==> src/rtl/barrett677_pkg.sv <==
// barrett677_pkg: shared constants for the prime-677 Barrett reducer.
//   Q     : modulus (677)
//   K     : Barrett shift (20)
//   MU    : floor(2^K / Q) = 1548
//   IN_W  : operand width (19), OUT_W : residue width (10)
//   P_W   : width of din_a * MU (30), T_W : width of the partial remainder (12)
//   Q_W   : width of the quotient estimate (P_W - K = 10)
package barrett677_pkg;

  localparam int unsigned Q     = 677;
  localparam int unsigned K     = 20;
  localparam int unsigned MU    = 1548;
  localparam int unsigned IN_W  = 19;
  localparam int unsigned OUT_W = 10;
  localparam int unsigned P_W   = 30;
  localparam int unsigned T_W   = 12;
  localparam int unsigned Q_W   = P_W - K;

endpackage

==> src/rtl/barrett677_cond_sub.sv <==
// barrett677_cond_sub: one conditional correction step of the Barrett reducer.
//   x_i : T_W-bit partial remainder
//   y_o : (x_i >= Q) ? x_i - Q : x_i
// Purely combinational.
module barrett677_cond_sub
  import barrett677_pkg::*;
(
  input  logic [T_W-1:0] x_i,
  output logic [T_W-1:0] y_o
);

  always_comb begin
    y_o = x_i;
    if (x_i >= T_W'(Q)) begin
      y_o = x_i - T_W'(Q);
    end
  end

endmodule

==> src/rtl/barrett_for_677.sv <==
// barrett_for_677: streaming Barrett reducer, dout_r = din_a mod 677.
//   clk    : single clock, rising edge
//   rst    : synchronous active-high reset, clears every pipeline register
//   din_a  : 19-bit unsigned operand (0..524287)
//   dout_r : 10-bit registered residue (0..676)
// One result per clock, no handshake.
// Optional macro BARRETT677_PIPE2_EN: adds a register after the partial
// remainder t, splitting multiply/subtract from the two corrections
// (latency 2 instead of 1). Results are identical in both builds.
module barrett_for_677
  import barrett677_pkg::*;
(
  input  logic             clk,
  input  logic             rst,
  input  logic [IN_W-1:0]  din_a,
  output logic [OUT_W-1:0] dout_r
);

  logic [P_W-1:0]   p;
  logic [Q_W-1:0]   q;
  logic [IN_W-1:0]  q_times_mod;
  logic [T_W-1:0]   t;
  logic [T_W-1:0]   t_s2;
  logic [T_W-1:0]   t1;
  logic [T_W-1:0]   r;
  logic [OUT_W-1:0] dout_d;
  logic [OUT_W-1:0] dout_q;

  // Quotient estimate undershoots floor(din_a/Q) by at most 2, so t stays
  // below 3*Q and fits T_W bits; q*Q never exceeds din_a, so no wrap.
  always_comb begin
    p           = P_W'(din_a) * P_W'(MU);
    q           = Q_W'(p >> K);
    q_times_mod = IN_W'(q) * IN_W'(Q);
    t           = T_W'(din_a - q_times_mod);
  end

`ifdef BARRETT677_PIPE2_EN
  logic [T_W-1:0] t_d;
  logic [T_W-1:0] t_q;

  always_comb begin
    t_d = t;
  end

  always_ff @(posedge clk) begin
    if (rst) begin
      t_q <= '0;
    end else begin
      t_q <= t_d;
    end
  end

  always_comb begin
    t_s2 = t_q;
  end
`else
  always_comb begin
    t_s2 = t;
  end
`endif

  // Two corrections cover the worst-case underestimate of 2.
  barrett677_cond_sub u_sub0 (
    .x_i (t_s2),
    .y_o (t1)
  );

  barrett677_cond_sub u_sub1 (
    .x_i (t1),
    .y_o (r)
  );

  always_comb begin
    dout_d = OUT_W'(r);
  end

  always_ff @(posedge clk) begin
    if (rst) begin
      dout_q <= '0;
    end else begin
      dout_q <= dout_d;
    end
  end

  assign dout_r = dout_q;

endmodule

==> config.mk <==
export PLATFORM = asap7
export DESIGN_NAME = barrett_for_677
export DESIGN_NICKNAME = d
export VERILOG_FILES = /design/src/rtl/barrett677_pkg.sv /design/src/rtl/barrett677_cond_sub.sv /design/src/rtl/barrett_for_677.sv
export SDC_FILE = /design/constraint.sdc
export NUM_CORES = 1
export LEC_CHECK = 0
export ABC_AREA = 1
export BUFFER_PORTS_ARGS = -buffer_cell BUFx2_ASAP7_75t_R
export CORE_MARGIN = 1.5
export CORE_UTILIZATION = 30
export CORNER = WC
export DETAILED_ROUTE_END_ITERATION = 6
export HOLD_SLACK_MARGIN = 15.0
export PLACE_DENSITY = 0.47
export REMOVE_ABC_BUFFERS = 1
export SYNTH_ARGS = -nofsm -noshare
export SYNTH_HDL_FRONTEND = slang
export SYNTH_SLANG_ARGS = --single-unit
==> constraint.sdc <==
# times in ps, capacitances in fF
create_clock -name clk -period 2350 [get_ports clk]
set_input_delay 470 -clock clk [delete_from_list [all_inputs] [get_ports clk]]
set_output_delay 470 -clock clk [all_outputs]
set_load 0.5 [all_outputs]
; Word level (Yosys, flattened, before mapping)
; Index checks and enable logic that the tools add are counted.
[word_totals]
regBits = 10
latch_bits = 0
ramBits = 0
mem_bits_ro = 0
memories = 0
[classes]
addsub = 3
mul = 2
div_mod_pow = 0
order_cmp = 2
eq_ne = 0
shifts = 0
n_mux = 2
bitwise_logic = 0
n_reduce_logical = 0
[op_table]
columns = cell, count
row1 = "19-bit by 9-bit multiplier with 28-bit output, second input constant", 1
row2 = "12-bit by 10-bit greater-or-equal comparator with 1-bit output, second input constant", 2
row3 = "10-bit by 10-bit multiplier with 12-bit output, second input constant", 1
row4 = 12-bit 2-to-1 mux, 1
row5 = "12-bit by 10-bit subtractor with 12-bit output, second input constant", 1
row6 = 12-bit subtractor, 1
row7 = 10-bit 2-to-1 mux, 1
row8 = "10-bit subtractor, second input constant", 1

; Longest topological paths before layout
; Gate-level depths: netlist (run 1).
[logic_depth]
ltp_word = 7
mapped_depth = 48
depth_no_buf = 47

; Cells and area by module
; A second synthesis (run 1) with hierarchy kept.
[unflattened]
cells_unflattened = 841
hier_area_um2 = 90.338
[by_module_without_submodules]
columns = mod, n_inst, cells_per_inst, area_each_um2, seq_area_each_um2
row1 = barrett_for_677, 1, 679, 72.696, 2.916
row2 = barrett677_cond_sub, 2, 81, 8.821, 0.000

; Least setup slack after synthesis (run 1)
; OpenSTA, ideal clock, no wires.
[synth_path]
path_kind = input -> register
from = input port din_a[7]
to = register dout_q[0], in the netlist dout_r[0]
setup_ps = 30.0
arrival_time_ps = 2307.0
required_time_ps = 2320.0
slack_ps = 13.0
stages = 42
path_buffers = 2
path_cell_list = BUFx6f INVx2 AND3x1 BUFx2 XOR2x2 XOR2x2 FAx1 XNOR2x2 NOR3x1 NAND2x1 NOR2x1 NAND2x1 AOI21x1 OAI21x1 AOI21x1 NOR3x1 NOR2x1 INVx1 (+6 left out) NAND2x1 NAND2x1 INVx1 FAx1 INVx1 OAI21x1 AOI21x1 OAI21x1 AND2x2 NOR2x1 NAND2x1 NOR2x1 NAND2x1 NAND2x1 OAI21x1 AND2x4 FAx1 NOR2x1
[synth_via]
elab_chain_cells = 7
elab_cells_between_ends = 9
cone_classes = add/sub (3) / mul (2) / order compare (2) / mux (2)
[synth_rtl]
columns = item, line_no
row1 = from (decl), barrett_for_677.sv:15  ; input logic [IN_W-1:0] din_a,
row2 = 19-bit by 9-bit multiplier with 28-bit output, barrett_for_677.sv:32  ; p = P_W'(din_a) * P_W'(MU);
row3 = 10-bit by 10-bit multiplier with 12-bit output, barrett_for_677.sv:34  ; q_times_mod = IN_W'(q) * IN_W'(Q);
row4 = 12-bit subtractor (*), barrett_for_677.sv:35  ; t = T_W'(din_a - q_times_mod);
row5 = 12-bit by 10-bit subtractor with 12-bit output or 12-bit by 10-bit greater-or-equal comparator with 1-bit output (tied branches), "barrett677_cond_sub.sv:15, barrett677_cond_sub.sv:14"
row6 = 12-bit 2-to-1 mux (*), barrett677_cond_sub.sv:14  ; if (x_i >= T_W'(Q)) begin
row7 = 10-bit subtractor or 12-bit by 10-bit greater-or-equal comparator with 1-bit output (tied branches), "barrett677_cond_sub.sv:15, barrett677_cond_sub.sv:14"
row8 = 10-bit 2-to-1 mux (*), barrett677_cond_sub.sv:14
row9 = to (signal assigned), barrett_for_677.sv:82  ; dout_q <= dout_d;
row10 = to (decl), barrett_for_677.sv:27  ; logic [OUT_W-1:0] dout_q;
; Every way passes the cells marked *; elsewhere a longest branch is shown, timed or not.
; A chain may end at the register's enable or synchronous reset.

; Worst setup path after layout (run 1)
[layout_path]
from = input port din_a[7]
to = register dout_q[7], in the netlist dout_r[7]
; Same word-level chain as after synthesis.

==> results of run 1 <==
-- synthesized netlist by cell type (2+ instances only) --
cell,n
INVx1,124
INVx2,14
DFFHQNx1,10
NAND2x2,5
AND3x1,19
NOR3x1,6
OR3x1,7
BUFx2,12
NOR2x1,75
BUFx3,4
INVx3,3
AO21x1,29
XNOR2x2,14
AND2x4,3
XOR2x2,65
OAI21x1,61
BUFx4f,3
AOI21x1,66
AO221x1,4
NAND3x1,15
INVx4,4
OR4x1,2
AO32x1,2
NOR2x2,7
OA21x2,14
FAx1,37
BUFx6f,7
AO22x1,2
NAND2x1,60
AND2x2,49
NOR3x2,2
AOI22x1,3
OR2x2,5
-- critical path, delay by kind of cell --
family                   cells  cell delay, ps
buffers and inverters       10             335
AO/OA/AOI/OAI               12             366
AND/OR/NAND/NOR             16             503
XOR/XNOR                     5             271
adder cells (fa/ha/maj)      4             347
-- layout make-up --
type                       count  area, um2
tap                          120       3.50
timing repair buffer          73       5.42
fill                        1316        178
inverter                     146       6.93
multi-input combinational    563       67.5
clock buffer                   3      0.306
sequential                    10       2.92
-- cell usage in the layout (no fill, tap or decap), types with 15 or more instances in the layout --
master	n
AND2x2	49
AND3x1	19
AO21x1	29
AOI21x1	66
BUFx2	70
FAx1	37
INVx1	124
NAND2x1	60
NAND3x1	15
NOR2x1	75
OAI21x1	61
XOR2x2	65
-- path summary, 6_finish.rpt --
path,to,startpoint,slack [ps]
setup / recovery,dout_r[7],din_a[7],89
hold / removal,dout_r[2],rst,439
-- cell families (layout without fill, tap and decap cells) --
group	after synthesis	in the layout	share of synthesized area [%]
compound gates	186	186	26.5
xor+xnor	80	80	16.1
fa+ha+maj	37	37	9.44
buf+inv	173	222	12.0
flops	10	10	3.64
simple gates	260	260	32.4
-- layer usage --
layer  up-vias  global-route usage (%)  routed length, um
M1        2358                       -                  -
M2        3090                    12.9                685
M3         119                    11.7                846
M4          10                   0.430                 67
M5           0                   0.335                  9
M6           0                       0                  0
M7           -                       0                  0
-- stage by stage --
stage               worst slack, ps  util, %  area [um2]
floorplan                      45.3        -        77.3
global placement              -22.0     32.4        85.7
detailed placement            -33.8     32.4        85.7
CTS                            41.5     32.6        86.0
global route                  -4.68     32.8        86.6
finish                         88.7     32.8        86.6
==> flow_summary.json, run 1 <==
{
  "status": "completed",
  "hold_slack_ps": 439,
  "place_congestion": 0.568,
  "netlist_area_um2": 80.0,
  "cts_sinks": 10,
  "synthArstFlopShare_pct": 0,
  "final_net_count": 855,
  "numPlacedInstances": 905,
  "cts_resized": 0,
  "tightest_slew_ps": 175,
  "ys_seq_elements": 10,
  "crit_path_max_incr_delay_ps": 116,
  "die_area_um2": 374,
  "core_um2": 264,
  "grt_pass1_wl_mm": 2.63,
  "largest_reg_flops": 10,
  "drv_slew": 0,
  "cpMaxStageDelayCell": "FAx1",
  "diodes": 0,
  "synth_flop_cell": "DFFHQNx1",
  "yosys_warnings": 1,
  "setup_viol": 0,
  "drt_iter0_markers": 120,
  "path_clk_slew_ps": 20,
  "tns_ps": 0,
  "hold_depth": 2,
  "period_share_pct": 96.2,
  "syn-instance-count": 746,
  "vias": 5577,
  "hpwl_mm": 1.51,
  "ant_nets": 0,
  "wire_per_inst_um": 1.76,
  "finalWirelength_mm": 1.61,
  "yosysTopAreaCell": "XOR2x2",
  "row_count": 60,
  "fin_crit_ps": 2261,
  "ys_seq_area_share_pct": 3.64,
  "synth_top_cell_area_share_pct": 13.0,
  "cts.htree.levels": 1,
  "cts_tree": "done",
  "die_w_um": 19.3,
  "synth_cell_type_count": 46,
  "criticalPathCategory": "input port to flop",
  "crit_arrival_ps": 2308,
  "layout-drive-gt1-share_pct": 33.6,
  "grt_pass1_vias": 5409,
  "grt_max_degree": 13,
  "die_y_um": 19.3,
  "drc_errors": 0,
  "clockBufferDepth": 2,
  "ctsHoldBuffers": 0,
  "syn_avg_cell_area_um2": 0.107,
  "cp.required_ps": 2396,
  "hold_viol_final": 0,
  "crit_top_cell": "NAND2x1",
  "hold_class": "input port to flop",
  "crit_path_end_kind": "flop",
  "io_pins": 31,
  "maxSlewHeadroom_pct": 45.2,
  "dr.pass1.iters": 4,
  "cts_root_buf": "BUFx4",
  "viasPerCell": 6.10,
  "cp_max_fo": 9,
  "fmaxAchievable_mhz": 442,
  "grt_overflow": 0,
  "synthTopCellsByArea": "XOR2x2 13%, AOI21x1 9.6%, FAx1 9.4%",
  "numCtsBuffers": 3,
  "layout.cells.non_filler": 915,
  "post-cts-setup-buffers": 0,
  "io_buffers": 30,
  "start_util_pct": 30.3,
  "crit_path_start_kind": "input port",
  "area_growth_syn_to_layout_pct": 8.16,
  "grtUsageTotal_pct": 5.30,
  "cap_violations": 0
}
Power of run 1 is left out: the tool's default activity adds up to more than one toggle a clock period on the data nets, which glitch-free logic cannot reach.
==> inputs of run 2 (changes only) <==
--- a/config.mk
+++ b/config.mk
@@ -8,11 +8,11 @@
 export ABC_AREA = 1
 export BUFFER_PORTS_ARGS = -buffer_cell BUFx2_ASAP7_75t_R
 export CORE_MARGIN = 1.5
-export CORE_UTILIZATION = 30
+export CORE_UTILIZATION = 40
 export CORNER = WC
 export DETAILED_ROUTE_END_ITERATION = 6
 export HOLD_SLACK_MARGIN = 15.0
-export PLACE_DENSITY = 0.47
+export PLACE_DENSITY = 0.56
 export REMOVE_ABC_BUFFERS = 1
 export SYNTH_ARGS = -nofsm -noshare
 export SYNTH_HDL_FRONTEND = slang
==> constraint.sdc (replaced) <==
# times in ps, capacitances in fF
create_clock -name clk -period 2550 [get_ports clk]
set_input_delay 510 -clock clk [delete_from_list [all_inputs] [get_ports clk]]
set_output_delay 510 -clock clk [all_outputs]
set_load 0.5 [all_outputs]
==> flow_summary.json, run 2 (synthesis results as in run 1) <==
{
  "ctsHoldBuffers": 0,
  "numCtsBuffers": 3,
  "clockBufferDepth": 2,
  "cts_resized": 0,
  "crit_path_end_kind": "flop",
  "area_growth_syn_to_layout_pct": 4.15,
  "dr.pass1.iters": 4,
  "crit_top_cell": "NAND2x1",
  "tightest_slew_ps": 211,
  "die_y_um": 17.1,
  "drt_iter0_markers": 84,
  "core_um2": 194,
  "die_w_um": 17.1,
  "crit_arrival_ps": 2472,
  "criticalPathCategory": "input port to flop",
  "viasPerCell": 6.41,
  "critical_path_buf_inv_count": 10,
  "min_to": "dout_r[4]",
  "cp_max_fo": 11,
  "hpwl_mm": 1.43,
  "finalWirelength_mm": 1.52,
  "grt_max_degree": 14,
  "hold_viol_final": 0,
  "crit_path_start_kind": "input port",
  "path_clk_slew_ps": 22,
  "cpMaxStageDelayCell": "FAx1",
  "grtUsageTotal_pct": 6.36,
  "setup_viol": 0,
  "grt_pass1_vias": 5480,
  "layout_commonest_cell": "INVx1",
  "post-cts-setup-buffers": 0,
  "dpl_cell_area_um2": 82.9,
  "status": "completed",
  "fin_crit_ps": 2424,
  "cts_root_buf": "BUFx4",
  "nFillCells": 1057,
  "hold_depth": 2,
  "hold_path.startpoint": "rst",
  "wire_per_inst_um": 1.77,
  "grt_overflow": 0,
  "cp.required_ps": 2598,
  "fmaxAchievable_mhz": 413,
  "cap_violations": 0,
  "largest_reg_flops": 10,
  "place_congestion": 0.579,
  "multi_input_area_um2": 67.5,
  "cts_tree": "done",
  "row_count": 51,
  "crit_path_max_incr_delay_ps": 136,
  "io_pins": 31,
  "cts_sinks": 10,
  "vias": 5521,
  "layout-drive-gt1-share_pct": 30.4,
  "die_area_um2": 294,
  "mostFrequentLayoutCells": "124 x INVx1, 75 x NOR2x1, 66 x AOI21x1, 65 x XOR2x2, 61 x OAI21x1",
  "final_net_count": 818,
  "io_buffers": 30,
  "register_area_um2": 2.92,
  "period_share_pct": 95.0,
  "maxSlewHeadroom_pct": 34.0,
  "cpLargestDelayFamily": "simple AND/OR/NAND/NOR gates",
  "rsz0062_at_grt": "false",
  "ant_nets": 0,
  "start_util_pct": 41.2,
  "final_area_um2": 83.4,
  "drc_errors": 0,
  "grt_pass1_wl_mm": 2.55,
  "tns_ps": 0,
  "diodes": 0,
  "hold_class": "input port to flop",
  "cts.htree.levels": 1,
  "drv_slew": 0
}
[run 2: cell types whose count changed in the layout (fill, tap and decap cells not counted)]
cell,previous run,this run
BUFx4f,0,1
BUFx6f,1,0
BUFx3,2,0
BUFx2,70,36
[run 2: metrics by stage]
stage / instances / utilization, % / hold slack, ps / setup slack (ps)
floorplan: 719 / - / 501 / 205
global route: 861 / 42.9 / 477 / 3.08
finish: 861 / 42.9 / 475 / 126
detailed placement: 857 / 42.7 / 551 / 37.7
global placement: 857 / 42.7 / 550 / 73.6
CTS: 861 / 42.9 / 476 / 113
[run 2: metal layers]
metal | global-route usage [%] | wire length, um
M2 | 14.2 | 585
M3 | 14.8 | 846
M4 | 0.510 | 77
M5 | 0.633 | 15
M6 | 0 | 0
M7 | 0 | 0
[run 2: how the worst max path moves through the flow]
stage,end,depth (start not counted),from
2_1_floorplan,dout_r[0],41,din_a[5]
3_3_place_gp,dout_r[7],44,din_a[5]
3_5_place_dp,dout_r[0],43,din_a[5]
4_1_cts,dout_r[0],43,din_a[5]
5_1_grt,dout_r[0],43,din_a[5]
6_report,dout_r[7],44,din_a[5]
[run 2: final cells by class]
class	count	area share, %
clock buffer	4	0.507
inverter	146	8.31
multi-input combinational	563	81.0
sequential	10	3.50
tap	102	3.57
timing repair buffer	36	3.15
Power of run 2 is left out for the same reason.
==> inputs of run 3 (changes only) <==
--- a/config.mk
+++ b/config.mk
@@ -5,7 +5,7 @@
 export SDC_FILE = /design/constraint.sdc
 export NUM_CORES = 1
 export LEC_CHECK = 0
-export ABC_AREA = 1
+export ABC_AREA = 0
 export BUFFER_PORTS_ARGS = -buffer_cell BUFx2_ASAP7_75t_R
 export CORE_MARGIN = 1.5
 export CORE_UTILIZATION = 40
==> flow_summary.json, run 3 <==
{
  "cpMaxStageDelayCell": "FAx1",
  "vias": 5676,
  "dr.pass1.iters": 4,
  "grt_max_degree": 18,
  "numCtsBuffers": 3,
  "crit_path_max_incr_delay_ps": 136,
  "clockBufferDepth": 2,
  "hold_class": "input port to flop",
  "syn_avg_cell_area_um2": 0.113,
  "ys_seq_elements": 10,
  "min_to": "dout_r[8]",
  "drv_slew": 0,
  "crit_path_start_kind": "input port",
  "core_um2": 179,
  "synth_cell_type_count": 49,
  "io_pins": 31,
  "fmaxAchievable_mhz": 402,
  "maxSlewHeadroom_pct": 19.0,
  "mostFrequentLayoutCells": "74 x INVx1, 73 x XNOR2x2, 69 x BUFx2, 51 x AND2x2, 43 x AO21x1",
  "die_w_um": 16.6,
  "row_count": 49,
  "layout-drive-gt1-share_pct": 46.8,
  "wire_per_inst_um": 2.00,
  "final_area_um2": 79.5,
  "dpl_cell_area_um2": 79.2,
  "crit_path_end_kind": "flop",
  "yosys_warnings": 1,
  "place_congestion": 0.563,
  "synth_most_common_cell": "INVx1",
  "grt_pass1_wl_mm": 2.56,
  "hold_path.startpoint": "rst",
  "diodes": 0,
  "start_util_pct": 41.2,
  "path_clk_slew_ps": 21,
  "cts.htree.levels": 1,
  "cp.required_ps": 2613,
  "critical_path_buf_inv_count": 4,
  "io_buffers": 30,
  "crit_start": "din_a[10]",
  "finalWirelength_mm": 1.59,
  "tns_ps": 0,
  "status": "completed",
  "synthArstFlopShare_pct": 0,
  "grtUsageTotal_pct": 6.82,
  "largest_reg_flops": 10,
  "die_y_um": 16.6,
  "crit_top_cell": "XNOR2x2",
  "hold_depth": 2,
  "area_growth_syn_to_layout_pct": 8.06,
  "synth_top_cell_area_share_pct": 15.9,
  "viasPerCell": 7.16,
  "grt_overflow": 0,
  "grt_pass1_vias": 5359,
  "rsz0062_at_grt": "false",
  "ant_nets": 0,
  "hold_slack_ps": 471,
  "yosysTopAreaCell": "XNOR2x2",
  "fin_crit_ps": 2487,
  "final_net_count": 755,
  "syn-instance-count": 651,
  "tightest_slew_ps": 259,
  "criticalPathCategory": "input port to flop",
  "ys_seq_area_share_pct": 3.96,
  "cts_resized": 0,
  "netlist_area_um2": 73.6,
  "die_area_um2": 274,
  "ys_top_cells_by_count": "74 x INVx1, 73 x XNOR2x2, 51 x AND2x2",
  "hpwl_mm": 1.39,
  "period_share_pct": 97.5,
  "cpLargestDelayFamily": "XOR/XNOR gates",
  "cp_max_fo": 7,
  "drc_errors": 0,
  "cap_violations": 0,
  "cts_tree": "done",
  "layout_commonest_cell": "INVx1",
  "cts_root_buf": "BUFx4",
  "crit_arrival_ps": 2549,
  "post-cts-setup-buffers": 0,
  "cts_sinks": 10,
  "synth_flop_cell": "DFFHQNx1",
  "synthTopCellsByArea": "XNOR2x2 16%, FAx1 10%, AND2x2 6.1%",
  "setup_viol": 0,
  "hold_viol_final": 0,
  "ctsHoldBuffers": 0,
  "drt_iter0_markers": 105
}
run 3: cell count changes in the layout (fill, tap and decap cells not counted), moves of 14 or more:
cell | before | now
AO21x1 | 29 | 43
AOI21x1 | 66 | 12
BUFx2 | 36 | 69
INVx1 | 124 | 74
MAJx2 | 0 | 17
NAND2x1 | 60 | 34
NOR2x1 | 75 | 35
OA211x2 | 1 | 22
OA21x2 | 14 | 31
OAI21x1 | 61 | 14
OR3x1 | 7 | 22
XNOR2x2 | 14 | 73
XOR2x2 | 65 | 26
run 3: stage by stage:
stage / setup WS, ps / utilization, % / std cells
3_5_place_dp: -40.6 / 44.3 / 789
6_report: 63.3 / 44.5 / 793
4_1_cts: 28.9 / 44.5 / 792
2_1_floorplan: 16.5 / - / 619
5_1_grt: 0.153 / 44.5 / 793
3_3_place_gp: -12.6 / 44.3 / 789
run 3: layout make-up:
| type | instances | area (um2) |
|---|---|---|
| Tap cell | 98 | 2.86 |
| Multi-Input combinational cell | 533 | 64.7 |
| Fill cell | 962 | 99.1 |
| Timing Repair Buffer | 73 | 5.38 |
| Clock buffer | 3 | 0.306 |
| Inverter | 76 | 3.38 |
| Sequential cell | 10 | 2.92 |
run 3: cells by family (layout without fill, tap and decap cells):
group / after synthesis / after routing / synth area share (%)
AO/OA/AOI/OAI: 157 / 157 / 24.5
XOR/XNOR: 101 / 101 / 22.0
buffers and inverters: 108 / 152 / 8.14
adder cells (fa/ha/maj): 54 / 54 / 13.3
flip-flops: 10 / 10 / 3.96
AND/OR/NAND/NOR: 221 / 221 / 28.1
run 3: worst max path at each step:
stage | cells past startpoint | slack, ps | end
floorplan | 37 | 16 | dout_r[1]
global placement | 39 | -13 | dout_r[1]
detailed placement | 38 | -41 | dout_r[1]
CTS | 38 | 29 | dout_r[1]
global route | 38 | 0.2 | dout_r[1]
finish | 38 | 63 | dout_r[1]
run 3: routing by layer:
metal,global-route usage [%],routed length [um]
M3,15.1,844
M5,0.594,21
M2,16.1,626
M7,0,0
M4,0.673,91
M6,0,3
Power of run 3 is left out for the same reason.
